This run uses the ASAP7 PDK with modified .lib files. The gates' delay, capacitance and power values were changed, so the results differ from those of the original ASAP7. The other PDK files (.lef, .gds, wire RC) are unchanged.

<file path="config.mk">
export PLATFORM = asap7
export DESIGN_NAME = muldiv_unit_flat
export DESIGN_NICKNAME = d
export VERILOG_FILES = /design/src/rtl/muldiv_unit_if.sv /design/src/rtl/muldiv_unit.sv /design/src/flat_wrapper.sv
export SDC_FILE = /design/constraint.sdc
export NUM_CORES = 1
export LEC_CHECK = 0
export ABC_AREA = 1
export BC_NLDM_LIB_FILES = /design/modified/asap7sc7p5t_AO_RVT_FF_nldm_211120.lib /design/modified/asap7sc7p5t_INVBUF_RVT_FF_nldm_220122.lib /design/modified/asap7sc7p5t_OA_RVT_FF_nldm_211120.lib /design/modified/asap7sc7p5t_SIMPLE_RVT_FF_nldm_211120.lib /design/modified/asap7sc7p5t_SEQ_RVT_FF_nldm_220123.lib
export BUFFER_PORTS_ARGS = -buffer_cell BUFx2_ASAP7_75t_R
export CAP_MARGIN = 10
export CORE_MARGIN = 0.5
export CORE_UTILIZATION = 35
export CORNER = BC
export DETAILED_ROUTE_END_ITERATION = 8
export PLACE_DENSITY_LB_ADDON = 0.05
export SYNTH_ARGS = -nofsm -noshare
export SYNTH_HDL_FRONTEND = slang
export SYNTH_SLANG_ARGS = --single-unit
</file>
<file path="constraint.sdc">
# times in ps, capacitances in fF
create_clock -name clk -period 575 [get_ports clk]
set_input_delay 57.5 -clock clk [delete_from_list [all_inputs] [get_ports clk]]
set_output_delay 57.5 -clock clk [all_outputs]
set_load 0.5 [all_outputs]
</file>
<file path="src/rtl/muldiv_unit_if.sv">
// Request/result bundle for the multiply/divide unit: request strobe and
// operands in, status pulses and the architectural HI/LO registers out.
interface muldiv_unit_if #(
  parameter int WIDTH = 32
);
  logic             start;
  logic [2:0]       op;
  logic [WIDTH-1:0] a;
  logic [WIDTH-1:0] b;
  logic             busy;
  logic             done;
  logic             div_by_zero;
  logic [WIDTH-1:0] hi;
  logic [WIDTH-1:0] lo;

  modport master (
    output start, op, a, b,
    input  busy, done, div_by_zero, hi, lo
  );

  modport slave (
    input  start, op, a, b,
    output busy, done, div_by_zero, hi, lo
  );
endinterface

</file>
<file path="src/rtl/muldiv_unit.sv">
// Iterative MIPS-style multiply/divide unit with HI/LO registers.
// One radix-2 step per enabled cycle; signed ops run on magnitudes and
// the signs are restored in a final fix-up cycle.
//
// state  | meaning
// -------+---------------------------------------------------------------
// IDLE   | waiting for start; MTHI/MTLO are handled here in one edge
// CALC   | WIDTH shift-add (multiply) or restoring shift-subtract steps
// FIX    | sign correction and commit to HI/LO, or divide-by-zero report
module muldiv_unit #(
  parameter int WIDTH = 32,
  parameter int CNT_W = $clog2(WIDTH) + 1
) (
  input  logic clk,
  input  logic reset,
  input  logic clk_enable,
  muldiv_unit_if.slave bus
);

  localparam logic [2:0] OP_MULT  = 3'b000;
  localparam logic [2:0] OP_MULTU = 3'b001;
  localparam logic [2:0] OP_DIV   = 3'b010;
  localparam logic [2:0] OP_DIVU  = 3'b011;
  localparam logic [2:0] OP_MTHI  = 3'b100;
  localparam logic [2:0] OP_MTLO  = 3'b101;

  localparam logic [1:0] S_IDLE = 2'd0;
  localparam logic [1:0] S_CALC = 2'd1;
  localparam logic [1:0] S_FIX  = 2'd2;

  logic [1:0]       state;
  logic [CNT_W-1:0] cnt;
  logic [WIDTH-1:0] acc_hi;    // partial product high half / running remainder
  logic [WIDTH-1:0] acc_lo;    // multiplier bits / dividend bits becoming quotient
  logic [WIDTH-1:0] opd_b;     // multiplicand / divisor magnitude
  logic             is_div;
  logic             neg_q;     // product or quotient must be negated at commit
  logic             neg_r;     // remainder must be negated at commit
  logic             dbz_pend;
  logic [WIDTH-1:0] hi_q;
  logic [WIDTH-1:0] lo_q;
  logic             done_q;
  logic             dbz_q;

  logic               sgn_op;
  logic [WIDTH-1:0]   abs_a;
  logic [WIDTH-1:0]   abs_b;
  logic [WIDTH:0]     mul_sum;
  logic [WIDTH:0]     div_shift;
  logic [WIDTH-1:0]   div_sub;
  logic               div_ge;
  logic [2*WIDTH-1:0] prod_fix;
  logic [WIDTH-1:0]   quot_fix;
  logic [WIDTH-1:0]   rem_fix;

  // Operand magnitudes at accept, one iteration step, and sign fix-up values.
  always_comb begin
    sgn_op    = (bus.op == OP_MULT) || (bus.op == OP_DIV);
    abs_a     = (sgn_op && bus.a[WIDTH-1]) ? -bus.a : bus.a;
    abs_b     = (sgn_op && bus.b[WIDTH-1]) ? -bus.b : bus.b;
    mul_sum   = {1'b0, acc_hi} + (acc_lo[0] ? {1'b0, opd_b} : '0);
    div_shift = {acc_hi, acc_lo[WIDTH-1]};
    div_ge    = div_shift >= {1'b0, opd_b};
    // The true difference is below 2**WIDTH whenever it is used, so the
    // truncated subtraction is exact.
    div_sub   = div_shift[WIDTH-1:0] - opd_b;
    prod_fix  = neg_q ? -{acc_hi, acc_lo} : {acc_hi, acc_lo};
    quot_fix  = neg_q ? -acc_lo : acc_lo;
    rem_fix   = neg_r ? -acc_hi : acc_hi;
  end

  // Sequencer, datapath and HI/LO; reset outranks the enable, the enable stalls all.
  always_ff @(posedge clk) begin
    if (!reset) begin
      state    <= S_IDLE;
      cnt      <= '0;
      acc_hi   <= '0;
      acc_lo   <= '0;
      opd_b    <= '0;
      is_div   <= 1'b0;
      neg_q    <= 1'b0;
      neg_r    <= 1'b0;
      dbz_pend <= 1'b0;
      hi_q     <= '0;
      lo_q     <= '0;
      done_q   <= 1'b0;
      dbz_q    <= 1'b0;
    end else if (clk_enable) begin
      done_q <= 1'b0;
      dbz_q  <= 1'b0;
      case (state)
        S_IDLE: begin
          if (bus.start) begin
            case (bus.op)
              OP_MULT, OP_MULTU, OP_DIV, OP_DIVU: begin
                acc_hi <= '0;
                acc_lo <= abs_a;
                opd_b  <= abs_b;
                is_div <= bus.op[1];
                neg_q  <= sgn_op && (bus.a[WIDTH-1] ^ bus.b[WIDTH-1]);
                neg_r  <= sgn_op && bus.a[WIDTH-1];
                cnt    <= '0;
                if (bus.op[1] && (bus.b == '0)) begin
                  dbz_pend <= 1'b1;
                  state    <= S_FIX;
                end else begin
                  dbz_pend <= 1'b0;
                  state    <= S_CALC;
                end
              end
              OP_MTHI: hi_q <= bus.a;
              OP_MTLO: lo_q <= bus.a;
              default: ;
            endcase
          end
        end
        S_CALC: begin
          if (is_div) begin
            acc_hi <= div_ge ? div_sub : div_shift[WIDTH-1:0];
            acc_lo <= {acc_lo[WIDTH-2:0], div_ge};
          end else begin
            acc_hi <= mul_sum[WIDTH:1];
            acc_lo <= {mul_sum[0], acc_lo[WIDTH-1:1]};
          end
          cnt <= cnt + 1'b1;
          if (cnt == CNT_W'(WIDTH - 1)) state <= S_FIX;
        end
        S_FIX: begin
          if (dbz_pend) begin
            dbz_q <= 1'b1;
          end else if (is_div) begin
            lo_q <= quot_fix;
            hi_q <= rem_fix;
          end else begin
            {hi_q, lo_q} <= prod_fix;
          end
          done_q <= 1'b1;
          state  <= S_IDLE;
        end
        default: state <= S_IDLE;
      endcase
    end
  end

  assign bus.busy        = (state != S_IDLE);
  assign bus.done        = done_q;
  assign bus.div_by_zero = dbz_q;
  assign bus.hi          = hi_q;
  assign bus.lo          = lo_q;

endmodule

</file>
<file path="src/flat_wrapper.sv">
// flat-port wrapper written by rule: the top's interface ports become plain ports
module muldiv_unit_flat 
#(
  parameter int WIDTH = 32,
  parameter int CNT_W = $clog2(WIDTH) + 1
)
  (clk, reset, clk_enable, bus_start, bus_op, bus_a, bus_b, bus_busy, bus_done, bus_div_by_zero, bus_hi, bus_lo);
  muldiv_unit_if #(.WIDTH(WIDTH)) bus_i ();
  input  logic clk;
  input  logic reset;
  input  logic clk_enable;
  input wire logic [$bits(bus_i.start)-1:0] bus_start;
  input wire logic [$bits(bus_i.op)-1:0] bus_op;
  input wire logic [$bits(bus_i.a)-1:0] bus_a;
  input wire logic [$bits(bus_i.b)-1:0] bus_b;
  output wire logic [$bits(bus_i.busy)-1:0] bus_busy;
  output wire logic [$bits(bus_i.done)-1:0] bus_done;
  output wire logic [$bits(bus_i.div_by_zero)-1:0] bus_div_by_zero;
  output wire logic [$bits(bus_i.hi)-1:0] bus_hi;
  output wire logic [$bits(bus_i.lo)-1:0] bus_lo;
  assign bus_i.start = bus_start;
  assign bus_i.op = bus_op;
  assign bus_i.a = bus_a;
  assign bus_i.b = bus_b;
  assign bus_busy = bus_i.busy;
  assign bus_done = bus_i.done;
  assign bus_div_by_zero = bus_i.div_by_zero;
  assign bus_hi = bus_i.hi;
  assign bus_lo = bus_i.lo;
  muldiv_unit #(.WIDTH(WIDTH), .CNT_W(CNT_W)) u_core (.clk(clk), .reset(reset), .clk_enable(clk_enable), .bus(bus_i));
endmodule
</file>
<file path="asap7_excerpts/config.mk">
# Some lines of asap7/config.mk
# A value set with ?= is a default, which the design's own settings replace.
export DONT_USE_CELLS          = *x1p*_ASAP7* *xp*_ASAP7*
export DONT_USE_CELLS          += SDF* ICG*
export IO_PLACER_H             ?= M4
export IO_PLACER_V             ?= M5
export PLACE_DENSITY ?= 0.60
export MIN_ROUTING_LAYER       ?= M2
export MIN_CLK_ROUTING_LAYER   ?= M4
export MAX_ROUTING_LAYER       ?= M7
</file>
<file path="asap7_excerpts/tech.lef">
# Some lines of asap7/lef/asap7_tech_1x_201209.lef
LAYER M1
  TYPE ROUTING ;
  DIRECTION VERTICAL ;
  PITCH 0.036 ;
  WIDTH 0.018 ;
END M1
LAYER M2
  TYPE ROUTING ;
  DIRECTION HORIZONTAL ;
  WIDTH 0.018 ;
  PITCH 0.045 0.036 ;
END M2
LAYER M3
  TYPE ROUTING ;
  DIRECTION VERTICAL ;
  PITCH 0.036 ;
  WIDTH 0.018 ;
END M3
LAYER M4
  TYPE ROUTING ;
  DIRECTION HORIZONTAL ;
  PITCH 0.048 ;
  WIDTH 0.024 ;
END M4
LAYER M5
  TYPE ROUTING ;
  DIRECTION VERTICAL ;
  PITCH 0.048 ;
  WIDTH 0.024 ;
END M5
LAYER M6
  TYPE ROUTING ;
  DIRECTION HORIZONTAL ;
  PITCH 0.064 ;
  WIDTH 0.032 ;
END M6
LAYER M7
  TYPE ROUTING ;
  DIRECTION VERTICAL ;
  PITCH 0.064 ;
  WIDTH 0.032 ;
  TYPE ROUTING ;
  DIRECTION VERTICAL ;
END M7
# Some lines of asap7/lef/asap7sc7p5t_28_R_1x_220121a.lef
SITE asap7sc7p5t
  CLASS CORE ;
  SIZE 0.054 BY 0.270 ;
END asap7sc7p5t
</file>
<file path="asap7_excerpts/setRC.tcl">
# Some lines of asap7/setRC.tcl
# kohm/um and fF/um, for estimates until the routed wires are extracted.
set_layer_rc -layer M2 -resistance 4.62311E-02 -capacitance 1.84542E-01
set_layer_rc -layer M3 -resistance 3.63251E-02 -capacitance 1.53955E-01
set_layer_rc -layer M4 -resistance 2.03083E-02 -capacitance 1.89434E-01
set_layer_rc -layer M5 -resistance 1.93005E-02 -capacitance 1.71593E-01
set_layer_rc -layer M6 -resistance 1.18619E-02 -capacitance 1.76146E-01
set_layer_rc -layer M7 -resistance 1.25311E-02 -capacitance 1.47030E-01
set_wire_rc -signal -resistance 3.23151E-02 -capacitance 1.73323E-01
set_wire_rc -clock -resistance 5.13971E-02 -capacitance 1.44549E-01
</file>
<file path="asap7_excerpts/modified/cells.lib">
/* modified .lib: these are not the original PDK's values */
/* Excerpt of the modified library that the flow read. It holds, for a selection of cell families,
   the type with the most instances after synthesis of the first run. Some cells of the worst setup
   path after layout of the first run are included. Some of that path's arcs have their delay table,
   with only the index points near the path's slews and loads. Where several tables fit an arc's
   edges, the slowest sets its delay; tables that set no delay on this path are left out. The other
   tables are samples, cut to their first index points. All files have the units and conditions of
   the first. Other cells, attributes and tables are omitted. */
/* /design/modified/asap7sc7p5t_AO_RVT_FF_nldm_211120.lib (modified) */
library (asap7sc7p5t_AO_RVT_FF_nldm_211120) {
  delay_model : table_lookup;
  capacitive_load_unit (1,ff);
  leakage_power_unit : "1pW";
  time_unit : "1ps";
  voltage_unit : "1V";
  input_threshold_pct_fall : 50;
  input_threshold_pct_rise : 50;
  nom_voltage : 0.77;
  output_threshold_pct_fall : 50;
  output_threshold_pct_rise : 50;
  slew_lower_threshold_pct_fall : 10;
  slew_lower_threshold_pct_rise : 10;
  slew_upper_threshold_pct_fall : 90;
  slew_upper_threshold_pct_rise : 90;
  lu_table_template (delay_template_7x7_x1) {
    variable_1 : input_net_transition;
    variable_2 : total_output_net_capacitance;
  }
  cell (AO21x1_ASAP7_75t_R) {
    area : 0.08748;
    leakage_power () {
      value : 120.562;
    }
    pin (Y) {
      direction : output;
      function : "(A1 * A2) + (B)";
      max_capacitance : 46.08;
    }
    pin (A1) {
      direction : input;
      capacitance : 0.849411;
    }
    pin (A2) {
      direction : input;
      capacitance : 0.868817;
    }
    pin (B) {
      direction : input;
      capacitance : 0.869214;
    }
  }
  cell (AOI21x1_ASAP7_75t_R) {
    area : 0.11664;
    pin (Y) {
      direction : output;
      function : "(!A1 * !B) + (!A2 * !B)";
      max_capacitance : 23.04;
      timing () {
        related_pin : "B";
        timing_sense : negative_unate;
        timing_type : combinational;
        when : "(A1 * !A2)";
        cell_rise (delay_template_7x7_x1) {
          index_1 ("80, 160");
          index_2 ("1.44, 2.88");
          values ( \
            "26.021, 33.802", \
            "34.3066, 44.446" \
          );
        }
      }
    }
    pin (A1) {
      direction : input;
      capacitance : 1.69851;
    }
    pin (A2) {
      direction : input;
      capacitance : 1.49298;
    }
    pin (B) {
      direction : input;
      capacitance : 1.70102;
    }
  }
}
/* /design/modified/asap7sc7p5t_INVBUF_RVT_FF_nldm_220122.lib (modified) */
library (asap7sc7p5t_INVBUF_RVT_FF_nldm_211120) {
  lu_table_template (delay_template_7x7_x1) {
    variable_1 : input_net_transition;
    variable_2 : total_output_net_capacitance;
  }
  cell (BUFx2_ASAP7_75t_R) {
    area : 0.0729;
    leakage_power () {
      value : 151.343;
    }
    pin (Y) {
      direction : output;
      function : "A";
      max_capacitance : 92.16;
    }
    pin (A) {
      direction : input;
      capacitance : 0.709762;
    }
  }
  cell (BUFx6f_ASAP7_75t_R) {
    area : 0.1458;
    pin (Y) {
      direction : output;
      function : "A";
      max_capacitance : 184.32;
      timing () {
        related_pin : "A";
        timing_sense : positive_unate;
        timing_type : combinational;
        cell_fall (delay_template_7x7_x1) {
          index_1 ("80, 160");
          index_2 ("46.08, 92.16");
          values ( \
            "53.8769, 75.0769", \
            "64.791, 85.8561" \
          );
        }
      }
    }
    pin (A) {
      direction : input;
      capacitance : 1.63979;
    }
  }
  cell (INVx1_ASAP7_75t_R) {
    area : 0.04374;
    leakage_power () {
      value : 53.4906;
    }
    pin (Y) {
      direction : output;
      function : "!A";
      max_capacitance : 46.08;
      timing () {
        related_pin : "A";
        timing_sense : negative_unate;
        timing_type : combinational;
        cell_fall (delay_template_7x7_x1) {
          index_1 ("10, 20");
          index_2 ("0.72, 1.44");
          values ( \
            "6.08774, 8.17481", \
            "7.66464, 10.465" \
          );
        }
      }
    }
    pin (A) {
      direction : input;
      capacitance : 0.827296;
    }
  }
}
/* /design/modified/asap7sc7p5t_OA_RVT_FF_nldm_211120.lib (modified) */
library (asap7sc7p5t_OA_RVT_FF_nldm_211120) {
  lu_table_template (delay_template_7x7_x1) {
    variable_1 : input_net_transition;
    variable_2 : total_output_net_capacitance;
  }
  power_lut_template (power_template_7x7_x1) {
    variable_1 : input_transition_time;
    variable_2 : total_output_net_capacitance;
  }
  cell (OAI21x1_ASAP7_75t_R) {
    area : 0.11664;
    leakage_power () {
      value : 142.856;
    }
    pin (Y) {
      direction : output;
      function : "(!A1 * !A2) + (!B)";
      max_capacitance : 46.08;
      timing () {
        related_pin : "A2";
        timing_sense : negative_unate;
        timing_type : combinational;
        cell_rise (delay_template_7x7_x1) {
          index_1 ("20, 40");
          index_2 ("0.72, 1.44");
          values ( \
            "8.28539, 9.98228", \
            "10.3503, 12.4224" \
          );
        }
      }
      internal_power () {
        related_pin : "B";
        when : "(!A1 * A2)";
        rise_power (power_template_7x7_x1) {
          index_1 ("5, 10");
          index_2 ("0.72, 1.44, 2.88");
          values ( \
            "0.336248, 0.34275, 0.351793", \
            "0.328459, 0.332382, 0.340672" \
          );
        }
      }
    }
    pin (A1) {
      direction : input;
      capacitance : 1.31356;
    }
    pin (A2) {
      direction : input;
      capacitance : 1.14366;
    }
    pin (B) {
      direction : input;
      capacitance : 1.46162;
    }
  }
}
/* /design/modified/asap7sc7p5t_SIMPLE_RVT_FF_nldm_211120.lib (modified) */
library (asap7sc7p5t_SIMPLE_RVT_FF_nldm_250407) {
  lu_table_template (delay_template_7x7) {
    variable_1 : input_net_transition;
    variable_2 : total_output_net_capacitance;
  }
  power_lut_template (power_template_7x7) {
    variable_1 : input_transition_time;
    variable_2 : total_output_net_capacitance;
  }
  cell (AND2x2_ASAP7_75t_R) {
    area : 0.08748;
    cell_leakage_power : 227.56;
    leakage_power () {
      value : 227.56;
    }
    pin (Y) {
      direction : output;
      function : "(A * B)";
      max_capacitance : 92.16;
      timing () {
        related_pin : "A";
        timing_sense : positive_unate;
        timing_type : combinational;
        cell_rise (delay_template_7x7) {
          index_1 ("5, 10");
          index_2 ("1.44, 2.88, 5.76");
          values ( \
            "17.7384, 20.7757, 26.0151", \
            "18.9223, 21.9568, 27.1893" \
          );
        }
      }
    }
    pin (A) {
      direction : input;
      capacitance : 0.735185;
    }
    pin (B) {
      direction : input;
      capacitance : 0.750114;
    }
  }
  cell (MAJx2_ASAP7_75t_R) {
    area : 0.13122;
    cell_leakage_power : 198.575;
    leakage_power () {
      value : 198.575;
    }
    pin (Y) {
      direction : output;
      function : "(A * B) + (A * C) + (B * C)";
      max_capacitance : 92.16;
      timing () {
        related_pin : "A";
        timing_sense : positive_unate;
        timing_type : combinational;
        cell_rise (delay_template_7x7) {
          index_1 ("5, 10, 20");
          index_2 ("1.44, 2.88");
          values ( \
            "11.3871, 13.1489", \
            "12.3768, 14.1358", \
            "14.3345, 16.0883" \
          );
        }
      }
    }
    pin (A) {
      direction : input;
      capacitance : 0.765703;
    }
    pin (B) {
      direction : input;
      capacitance : 1.45081;
    }
    pin (C) {
      direction : input;
      capacitance : 1.24939;
    }
  }
  cell (NAND2x1_ASAP7_75t_R) {
    area : 0.08748;
    cell_leakage_power : 110.264;
    leakage_power () {
      value : 110.264;
    }
    pin (Y) {
      direction : output;
      function : "(!A) + (!B)";
      max_capacitance : 46.08;
      timing () {
        related_pin : "B";
        timing_sense : negative_unate;
        timing_type : combinational;
        cell_rise (delay_template_7x7) {
          index_1 ("10, 20, 40");
          index_2 ("0.72, 1.44, 2.88");
          values ( \
            "8.2721, 10.5114, 14.7236", \
            "10.649, 13.6104, 18.3007", \
            "14.1295, 18.0094, 24.1668" \
          );
        }
      }
    }
    pin (A) {
      direction : input;
      capacitance : 1.39188;
    }
    pin (B) {
      direction : input;
      capacitance : 1.39391;
    }
  }
  cell (NOR2x1_ASAP7_75t_R) {
    area : 0.08748;
    cell_leakage_power : 80.2776;
    leakage_power () {
      value : 80.2776;
    }
    pin (Y) {
      direction : output;
      function : "(!A * !B)";
      max_capacitance : 46.08;
      timing () {
        related_pin : "B";
        timing_sense : negative_unate;
        timing_type : combinational;
        cell_fall (delay_template_7x7) {
          index_1 ("5, 10, 20");
          index_2 ("0.72, 1.44, 2.88");
          values ( \
            "5.07284, 6.67742, 9.73368", \
            "6.24249, 7.98364, 11.0697", \
            "7.75306, 10.0553, 13.7371" \
          );
        }
      }
      internal_power () {
        related_pin : "B";
        rise_power (power_template_7x7) {
          index_1 ("5, 10");
          index_2 ("0.72, 1.44, 2.88");
          values ( \
            "0.3147, 0.321972, 0.327822", \
            "0.306614, 0.312645, 0.320593" \
          );
        }
      }
    }
    pin (A) {
      direction : input;
      capacitance : 1.35091;
    }
    pin (B) {
      direction : input;
      capacitance : 1.3692;
    }
  }
  cell (OR2x2_ASAP7_75t_R) {
    area : 0.08748;
    pin (Y) {
      direction : output;
      function : "(A) + (B)";
      max_capacitance : 92.16;
      timing () {
        related_pin : "B";
        timing_sense : positive_unate;
        timing_type : combinational;
        cell_fall (delay_template_7x7) {
          index_1 ("20, 40");
          index_2 ("2.88, 5.76");
          values ( \
            "18.0826, 21.2876", \
            "21.7484, 25.0123" \
          );
        }
      }
    }
    pin (A) {
      direction : input;
      capacitance : 0.717649;
    }
    pin (B) {
      direction : input;
      capacitance : 0.715053;
    }
  }
  cell (OR4x1_ASAP7_75t_R) {
    area : 0.10206;
    cell_leakage_power : 193.261;
    leakage_power () {
      value : 193.261;
    }
    pin (Y) {
      direction : output;
      function : "(A) + (B) + (C) + (D)";
      max_capacitance : 46.08;
    }
    pin (A) {
      direction : input;
      capacitance : 0.821163;
    }
    pin (B) {
      direction : input;
      capacitance : 0.767056;
    }
    pin (C) {
      direction : input;
      capacitance : 0.765418;
    }
    pin (D) {
      direction : input;
      capacitance : 0.788054;
    }
  }
  cell (XOR2x2_ASAP7_75t_R) {
    area : 0.16038;
    cell_leakage_power : 408.495;
    leakage_power () {
      value : 408.495;
    }
    pin (Y) {
      direction : output;
      function : "(A * !B) + (!A * B)";
      max_capacitance : 92.16;
      timing () {
        related_pin : "A";
        timing_sense : non_unate;
        timing_type : combinational;
        cell_rise (delay_template_7x7) {
          index_1 ("10, 20");
          index_2 ("1.44, 2.88, 5.76");
          values ( \
            "17.9725, 19.8668, 23.0857", \
            "19.8394, 21.7353, 24.9562" \
          );
        }
      }
    }
    pin (A) {
      direction : input;
      capacitance : 0.936076;
    }
    pin (B) {
      direction : input;
      capacitance : 1.01684;
    }
  }
}
/* /design/modified/asap7sc7p5t_SEQ_RVT_FF_nldm_220123.lib (modified) */
library (asap7sc7p5t_SEQ_RVT_FF_nldm_220123) {
  lu_table_template (delay_template_7x7) {
    variable_1 : input_net_transition;
    variable_2 : total_output_net_capacitance;
  }
  power_lut_template (passive_power_template_7x1) {
    variable_1 : input_transition_time;
  }
  cell (DFFHQNx1_ASAP7_75t_R) {
    area : 0.2916;
    leakage_power () {
      value : 209.47;
    }
    pin (QN) {
      direction : output;
      function : "IQN";
      max_capacitance : 46.08;
    }
    pin (CLK) {
      direction : input;
      capacitance : 0.553331;
      internal_power () {
        when : "(!D * !QN)";
        fall_power (passive_power_template_7x1) {
          index_1 ("5, 10, 20");
          values ( \
            "0.737237, 0.731286, 0.72599" \
          );
        }
      }
    }
    pin (D) {
      direction : input;
      capacitance : 0.658631;
    }
    ff (IQN,IQNN) {
      clocked_on : "CLK";
      next_state : "!D";
    }
  }
  cell (DFFHQNx2_ASAP7_75t_R) {
    area : 0.30618;
    pin (QN) {
      direction : output;
      function : "IQN";
      max_capacitance : 92.16;
      timing () {
        related_pin : "CLK";
        timing_sense : non_unate;
        timing_type : rising_edge;
        cell_rise (delay_template_7x7) {
          index_1 ("10, 20");
          index_2 ("46.08, 92.16");
          values ( \
            "83.5874, 130.3", \
            "85.557, 132.272" \
          );
        }
      }
    }
    pin (CLK) {
      direction : input;
      capacitance : 0.553277;
    }
    pin (D) {
      direction : input;
      capacitance : 0.658846;
    }
    ff (IQN,IQNN) {
      clocked_on : "CLK";
      next_state : "!D";
    }
  }
}
</file>
Results with the modified .lib:
Use of the excerpt's cells after synthesis of the first run
Cells by type
  INVx1: number 436, total area 19.071 sq um
  NOR2x1: number 357, total area 31.230 sq um
  OAI21x1: number 317, total area 36.975 sq um
  NAND2x1: number 272, total area 23.795 sq um
  AO21x1: number 232, total area 20.295 sq um
  DFFHQNx1: number 174, total area 50.738 sq um
  XOR2x2: number 143, total area 22.934 sq um
  BUFx2: number 114, total area 8.311 sq um
  OR4x1: number 68, total area 6.940 sq um
  AOI21x1: number 65, total area 7.582 sq um
  OR2x2: number 39, total area 3.412 sq um
  AND2x2: number 35, total area 3.062 sq um
  MAJx2: number 3, total area 0.394 sq um
  BUFx6f: number 2, total area 0.292 sq um
  types not in the excerpt (25): number 488, total area 54.821 sq um
  all cells: number 2745, total area 289.850 sq um

Cell delays on the worst setup path of the routed design of the first run
Loads are pin plus wire capacitance. Wire resistance can move a delay away from a plain table lookup.
Launch
  path kind: register to register
  launch clock arrival: 85.4 ps
Arc by arc
  DFFHQNx2: arc CLK to QN, edge in and out rise to rise, wire delay to the input 0.0 ps, slew at the input 14.4 ps, load 51.86 fF, arc delay 77.8 ps, output arrival 163.2 ps
  INVx3: arc A to Y, edge in and out rise to fall, wire delay to the input 21.4 ps, slew at the input 151.1 ps, load 39.16 fF, arc delay 68.4 ps, output arrival 253.1 ps
  BUFx6f: arc A to Y, edge in and out fall to fall, wire delay to the input 14.4 ps, slew at the input 120.9 ps, load 86.91 fF, arc delay 58.6 ps, output arrival 326.0 ps
  AOI21x1: arc B to Y, edge in and out fall to rise, wire delay to the input 28.7 ps, slew at the input 135.3 ps, load 1.74 fF, arc delay 33.7 ps, output arrival 388.4 ps
  OAI21x1: arc B to Y, edge in and out rise to fall, wire delay to the input 0.3 ps, slew at the input 41.7 ps, load 2.47 fF, arc delay 14.2 ps, output arrival 402.8 ps
  OR2x2: arc B to Y, edge in and out fall to fall, wire delay to the input 0.2 ps, slew at the input 31.9 ps, load 4.23 fF, arc delay 21.6 ps, output arrival 424.6 ps
  NAND2x1: arc B to Y, edge in and out fall to rise, wire delay to the input 0.3 ps, slew at the input 12.6 ps, load 0.98 fF, arc delay 9.8 ps, output arrival 434.7 ps
  XOR2x2: arc A to Y, edge in and out rise to rise, wire delay to the input 0.0 ps, slew at the input 13.6 ps, load 1.70 fF, arc delay 18.9 ps, output arrival 453.7 ps
  NOR2x1: arc B to Y, edge in and out rise to fall, wire delay to the input 0.2 ps, slew at the input 7.8 ps, load 1.20 fF, arc delay 6.8 ps, output arrival 460.7 ps
  OAI21x1: arc A2 to Y, edge in and out fall to rise, wire delay to the input 0.1 ps, slew at the input 20.0 ps, load 0.95 fF, arc delay 8.8 ps, output arrival 469.6 ps
  INVx1: arc A to Y, edge in and out rise to fall, wire delay to the input 0.1 ps, slew at the input 10.8 ps, load 0.77 fF, arc delay 6.4 ps, output arrival 476.1 ps
End of the path
  arrival time: 476.1 ps
  required time: 651.9 ps
  setup slack: 175.7 ps

Results with the modified .lib:
==> impl_metrics.toml, run 1 <==
[routing]
drt-m2-wl_um = 4188
wl_m3_um = 4569
wl_m4_um = 562
drtIter0Drc = 432
wl_um = 9432
drt-vias-per-instance = 7.700
via_count = 23700
drt-wirelength-per-cell_um = 3.064
drtPass1Iterations = 4
drc_errors = 0
ant_nets = 0

[sta]
max_slew_margin = 0.2412
maxSlewViolCount = 0
fin_worst_skew_ps = 15.92
rsz0062_at_grt = "no"
tightestPinTransition_ps = 242.8
tns_ps = 0
final-setup-viol-count = 0
finalCritPeriodShare = 0.6944
finalHoldViolations = 0
max_freq_mhz = 2505
whs_ps = 4.114
min_period_ps = 399.3

[hold_path]
hold_path_end = "u_core.opd_b[5]"
holdCritPathClass = "input pin to flip-flop"
whs_path_depth = 4
hold_start = "bus_b[5]"

[power_and_ir_drop]
p_clk_frac = 0.267
p_leak_nw = 391.6
p_int_uw = 938.8
p_total_mw = 1.784
p_sw_uw = 844.6
combinationalPowerShare = 0.415
cellPowerDensity_nw_per_um2 = 5781
ir_worst_vdd_uv = 3861
switching_share = 0.4735
seqPwrFrac = 0.318

[floorplanning]
die_x_um = 29.78
dieArea_um2 = 886.7
start_util = 0.3525
coreArea_um2 = 822.2
io_pins = 138
rows = 106
fp.dieH_um = 29.78

[synthesis]
synth_top_cell_area_share = 0.1751
syn_inst = 2745
ys_warn_count = 1
netlist_area_um2 = 289.9
synth_xor_area_frac = 0.1035
yosysUniqueCellTypes = 39
synth_seq_cells = 174
syn_area_per_cell_um2 = 0.1056
synth_comb_area_leader = "compound AO/OA/AOI/OAI gates"
synth_compound_area_frac = 0.3436
synth_area_leaders = "DFFHQNx1 18%, OAI21x1 13%, NOR2x1 11%"
syn_nets = 2818
synth-simple-area-share = 0.2689
synth_top_area_cell = "DFFHQNx1"
yosys.area_share.adder = 0.002767
seq_area_frac_synth = 0.1751

[global_routing]
grt-ovfl-total = 0
grt_max_degree = 70
first_global_vias = 20610
gr-usage-all-layers = 0.1263
grt_pass1_wl_um = 13370

[setup_path]
worstPathMaxFanout = 54
worstPathRequired_ps = 652
path_class = "flip-flop to flip-flop"
r2r-start = "u_core.is_div"
worst_setup_path_start_kind = "flip-flop"
r2r_cells = 10
critPathArrivalTime_ps = 476
ff2ff_setup_slack_ps = 176
r2r_end = "u_core.bus.hi[13]"
setup.worst_path.end_class = "flip-flop"

[clocking]
cts_max_level = 4
clockRootBuffer = "BUFx8"
cts_buffers = 17
cts_setup_buffers = 0
cts_tree = "built"
path_clk_slew_ps = 17
clock_latency_ps = 89
cts.sinks = 174
cts_buffer_depth = 2

[final_layout]
num-nets-final = 2872
syn2layout_area_growth_pct = 6.459
antenna_cells = 0
layout-drive-gt1-share = 0.2838

[placement]
port_buffers = 137
detailed_place_hpwl_um = 7579
place_congestion = 0.6057

[status]
status = "finished, final reports clean"

[flow_run]
drv_cap = 0
-- cells in the final DEF, fill, tap and decap left out, types with 6 or more instances in the layout --
cell      synthesis  layout
DFFHQNx1        174     173
XOR2x2          143     143
OAI22x1           6       6
BUFx2           114     157
OR5x1            29      29
NOR2x1          357     356
OR2x2            39      39
AOI21x1          65      65
OR4x1            68      68
XNOR2x2          43      43
INVx1           436     433
AO21x1          232     232
AO221x1           6       6
AND3x1           18      17
AND4x1            8       8
OAI21x1         317     317
AND2x2           35      35
BUFx16f           0      16
AOI221x1          7       7
BUFx3            20      17
OA211x2          28      28
OA21x2          272     272
OR3x1            11      11
NAND2x1         272     272
INVx2             9      10
NOR3x1            8       8
-- state kept, by name, indices dropped and copies added (netlist names) --
register                count
u_core.neg_q                1
u_core.bus.hi              32
u_core.acc_hi              32
u_core.acc_lo              32
u_core.bus.done             1
u_core.neg_r                1
u_core.state                2
u_core.bus.div_by_zero      1
u_core.cnt                  6
u_core.bus.lo              32
u_core.is_div               1
u_core.opd_b               32
u_core.dbz_pend             1
-- area by class of cell --
cell class,count,area [µm²]
clock inverters,12,2.654
inverters,448,19.90
fillers,4406,513.6
multi-input cells,1983,208.4
well taps,266,7.757
flip-flops and latches,174,50.75
repair buffers,175,13.22
clock buffers,20,5.890
-- cells in the mapped netlist --
| library cell | instances |
|---|---|
| BUFx12f | 1 |
| DFFHQNx1 | 174 |
| OA21x2 | 272 |
| OAI21x1 | 317 |
| NAND2x2 | 5 |
| INVx4 | 1 |
| BUFx3 | 20 |
| AOI21x1 | 65 |
| MAJx2 | 3 |
| XNOR2x2 | 43 |
| FAx1 | 2 |
| AND4x1 | 8 |
| AO22x1 | 1 |
| AND3x1 | 18 |
| BUFx4f | 3 |
| XOR2x2 | 143 |
| AOI221x1 | 7 |
| INVx3 | 2 |
| XNOR2x1 | 1 |
| AO221x1 | 6 |
| OR5x1 | 29 |
| OAI22x1 | 6 |
| AOI211x1 | 1 |
| OR4x1 | 68 |
| INVx1 | 436 |
| OR3x1 | 11 |
| NOR2x1 | 357 |
| OR2x2 | 39 |
| AND2x2 | 35 |
| BUFx2 | 114 |
| AO21x1 | 232 |
| NOR3x1 | 8 |
| INVx2 | 9 |
| BUFx6f | 2 |
| NOR2x2 | 4 |
| OA31x2 | 1 |
| OA211x2 | 28 |
| NAND2x1 | 272 |
| NAND3x1 | 1 |
-- power groups by stage --
stage / Clock, mW / Sequential, mW / Combinational [mW]
finish: 0.476 / 0.568 / 0.741
global route: 0.496 / 0.570 / 0.771
CTS: 0.482 / 0.568 / 0.740
detailed placement: 0 / 0.584 / 0.736
global placement: 0 / 0.585 / 0.736
floorplan: 0 / 0.558 / 0.636
-- worst max-delay path by stage --
stage                                 from  depth (start not counted)           endpoint  slack, ps
final                        u_core.is_div                         10  u_core.bus.hi[13]        176
after global routing         u_core.is_div                         10  u_core.bus.hi[13]        169
after CTS                    u_core.is_div                         10  u_core.bus.hi[13]        202
after detailed placement     u_core.is_div                         10  u_core.bus.hi[13]        206
after global placement       u_core.is_div                         10  u_core.bus.hi[13]        206
after floorplan           u_core.acc_lo[0]                         17  u_core.acc_hi[11]        272
-- worst max-delay path, cell delays in order (launching register included) --
cell and delay, ps:
DFFHQNx2 78, INVx3 68, BUFx6f 59, AOI21x1 34
OAI21x1 14, OR2x2 22, NAND2x1 10, XOR2x2 19
NOR2x1 7, OAI21x1 9, INVx1 6
-- repair_timing --
| action | 4_1_cts | 5_1_grt |
|---|---|---|
| endpoints found under the setup margin | 0 | 0 |
| hold buffers | 18 | 0 |
| resized for setup | 0 | 0 |
| endpoints found under the hold margin | 18 | 0 |
-- cell families (layout without fill, tap and decap cells) --
group                      Yosys count  after routing
AOI/OAI and AO/OA                  936            936
xor gates and xnor gates           187            187
adders and majority gates            5              5
buffers and inverters              588            655
DFF                                174            174
and+or+nand+nor                    855            855
-- per-layer routing --
layer,vias to the layer above,share of wire,global-route usage
M1,9039,-,-
M2,13480,0.44,0.3161
M3,1092,0.48,0.2556
M4,89,0.060,0.02201
M6,0,0,0
M5,0,0.012,0.01653
M7,-,0,0
-- through the flow --
stage	worst slack, ps	instances	utilization	area (µm²)
6_report	175.7	3078	0.3753	308.6
5_1_grt	168.5	3078	0.3753	308.6
4_1_cts	201.8	3078	0.3753	308.6
3_5_place_dp	206.4	3028	0.3633	298.7
3_3_place_gp	206.2	3028	0.3633	298.7
2_1_floorplan	271.6	2745	-	289.9
(Power assumes the default switching activity.)
==> run 2, diff against run 1 <==
--- a/config.mk
+++ b/config.mk
@@ -5,7 +5,7 @@
 export SDC_FILE = /design/constraint.sdc
 export NUM_CORES = 1
 export LEC_CHECK = 0
-export ABC_AREA = 1
+export ABC_AREA = 0
 export BC_NLDM_LIB_FILES = /design/modified/asap7sc7p5t_AO_RVT_FF_nldm_211120.lib /design/modified/asap7sc7p5t_INVBUF_RVT_FF_nldm_220122.lib /design/modified/asap7sc7p5t_OA_RVT_FF_nldm_211120.lib /design/modified/asap7sc7p5t_SIMPLE_RVT_FF_nldm_211120.lib /design/modified/asap7sc7p5t_SEQ_RVT_FF_nldm_220123.lib
 export BUFFER_PORTS_ARGS = -buffer_cell BUFx2_ASAP7_75t_R
 export CAP_MARGIN = 10
==> constraint.sdc (replaced) <==
# times in ps, capacitances in fF
create_clock -name clk -period 365 [get_ports clk]
set_input_delay 36.5 -clock clk [delete_from_list [all_inputs] [get_ports clk]]
set_output_delay 36.5 -clock clk [all_outputs]
set_load 0.5 [all_outputs]
Results with the modified .lib:
==> run 2 against run 1 <==
Net effect:
- synthesized area fell by 6.0%
- combinational power up 82%
- cell area fell by 1.3%
==> impl_metrics.toml, run 2 <==
[clocking]
path_clk_slew_ps = 16
cts_max_level = 4
cts_buffer_depth = 2
cts.sinks = 174
clock_latency_ps = 86
cts_tree = "built"
cts_buffers = 17
clockRootBuffer = "BUFx8"

[setup_path]
worstPathRequired_ps = 443
worstPathMaxFanout = 17
r2r_end = "u_core.acc_hi[27]"
r2r-start = "u_core.acc_lo[0]"
ff2ff_setup_slack_ps = 15
path_class = "flip-flop to flip-flop"
r2r_cells = 12
setup.worst_path.end_class = "flip-flop"
worst_setup_path_start_kind = "flip-flop"
critPathArrivalTime_ps = 428

[sta]
fin_worst_skew_ps = 10.53
min_period_ps = 350.2
tightestPinTransition_ps = 191.8
max_freq_mhz = 2856
finalHoldViolations = 0
final-setup-viol-count = 0
rsz0062_at_grt = "no"
finalCritPeriodShare = 0.9594
max_slew_margin = 0.4006
maxSlewViolCount = 0

[synthesis]
seq_area_frac_synth = 0.1862
synthArstFlopShare = 0
synthFlopType = "DFFHQNx1"
synth_area_leaders = "DFFHQNx1 19%, XNOR2x2 12%, AO21x1 9.0%"
syn_nets = 2439
syn_area_per_cell_um2 = 0.1152
synth_top_cell_area_share = 0.1862
netlist_area_um2 = 272.5
ys_warn_count = 1
yosysMostFrequentCell = "AO21x1"
yosysUniqueCellTypes = 46
synth_top_area_cell = "DFFHQNx1"
synth_seq_cells = 174
synthTopCellsByCount = "280 x AO21x1, 209 x XNOR2x2, 189 x NAND2x1, 179 x BUFx2, 175 x INVx1"
syn_inst = 2366

[floorplanning]
coreArea_um2 = 773.4
start_util = 0.3523
rows = 103
die_x_um = 28.90
dieArea_um2 = 835.3
fp.dieH_um = 28.90
io_pins = 138

[routing]
wl_m4_um = 794
drtIter0Drc = 409
wl_m3_um = 4131
drtPass1Iterations = 4
wl_um = 9245
ant_nets = 0
via_count = 23710
drt-wirelength-per-cell_um = 3.282
drt-m2-wl_um = 4219
drc_errors = 0
drt-vias-per-instance = 8.416

[global_routing]
first_global_vias = 20340
grt-ovfl-total = 0
grt_max_degree = 63
gr-usage-all-layers = 0.1305
grt_pass1_wl_um = 13030

[power_and_ir_drop]
p_leak_nw = 443.3
ir_worst_vdd_uv = 6103
p_total_mw = 3.068
cellPowerDensity_nw_per_um2 = 10070

[final_layout]
num-nets-final = 2619
final_cell_mix = "278 x AO21x1, 214 x BUFx2, 209 x XNOR2x2"
antenna_cells = 0
stdcell_count = 2817
syn2layout_area_growth_pct = 11.77
layout_commonest_cell = "AO21x1"
layout-drive-gt1-share = 0.4635

[status]
status = "finished, final reports clean"

[placement]
port_buffers = 137
dp.cells = 2707
place_congestion = 0.5831
detailed_place_hpwl_um = 7256

[hold_path]
whs_path_depth = 4
holdCritPathClass = "input pin to flip-flop"
hold_start = "clk_enable"
hold_path_end = "u_core.state[1]"

[flow_run]
drv_cap = 0
==> run 2: cell types whose count changed in the layout (fill, tap and decap cells not counted), sizes merged, moves of 44 or more <==
cell   change
AND2      +81
AND3     +122
AND4      +44
AO21      +48
BUF      +179
INV      -277
NAND2     -88
NOR2     -289
OA21     -114
OA211    +116
OAI21    -283
OR3       +68
XNOR2    +165
XOR2      -99
==> run 2: logic make-up (layout without fill, tap and decap cells) <==
group,Yosys count,after routing,synth area share
adder cells (fa/ha/maj),31,31,0.01546
AO/OA/AOI/OAI,753,753,0.2989
AND/OR/NAND/NOR,785,785,0.2678
buffers and inverters,370,563,0.08273
flip-flops,174,174,0.1862
XOR/XNOR,253,253,0.1489
==> run 2: area by class of cell <==
cell class / count / area, µm²
fill: 4043 / 468.9
sequential: 174 / 50.77
timing repair buffer: 356 / 29.31
tap: 258 / 7.523
clock buffer: 18 / 5.745
multi-input combinational: 1822 / 199.3
clock inverter: 14 / 4.228
inverter: 175 / 7.669
==> run 2: critical path, stage by stage (launching register included) <==
cell	delay, ps
DFFHQNx2	47
BUFx6f	27
BUFx6f	31
NOR2x1	12
XNOR2x2	20
AND2x2	21
AND3x1	24
AOI221x1	22
OAI21x1	18
AO21x2	31
AOI21x1	17
AOI221x1	19
AO32x1	34
==> run 2: routing by layer <==
layer / track usage / share of wire
M2: 0.3452 / 0.46
M3: 0.2406 / 0.45
M4: 0.03450 / 0.086
M5: 0.01619 / 0.011
M6: 0 / 0
M7: 0 / 0
==> run 2: worst max path at each step <==
stage                                start                 to  slack [ps]  depth (start not counted)
final                     u_core.acc_lo[0]  u_core.acc_hi[27]          15                         12
after global routing      u_core.acc_lo[0]  u_core.acc_hi[27]           4                         12
after CTS                 u_core.acc_hi[0]   u_core.acc_hi[1]          21                         11
after detailed placement          bus_b[3]    u_core.state[1]          20                         11
after global placement            bus_b[3]    u_core.state[1]          21                         11
after floorplan           u_core.acc_lo[0]  u_core.acc_hi[27]          -3                         17
==> run 2: through the flow <==
stage          hold WS [ps]  utilization  instance area [µm²]  worst slack [ps]  setup TNS, ps
2_1_floorplan         38.70            -                273.4            -2.977         -2.977
3_3_place_gp          39.75       0.3735                288.9             21.09              0
3_5_place_dp          39.76       0.3735                288.9             19.59              0
4_1_cts              0.1357       0.3938                304.5             21.22              0
5_1_grt               1.182       0.3938                304.5             4.286              0
6_report              4.484       0.3938                304.5             14.82              0
==> run 2: timing repair <==
action	4_1_cts	5_1_grt
hold buffers	78	0
gates resized for setup	0	0
setup buffers	0	0
endpoints found under the hold margin	54	0
==> run 2: where the power goes <==
group | leakage [nW] | switching, mW | internal, mW
Combinational | 391 | 0.808 | 0.545
Clock | 13.0 | 0.475 | 0.320
Sequential | 39.7 | 0.103 | 0.816
Total | 443 | 1.39 | 1.68
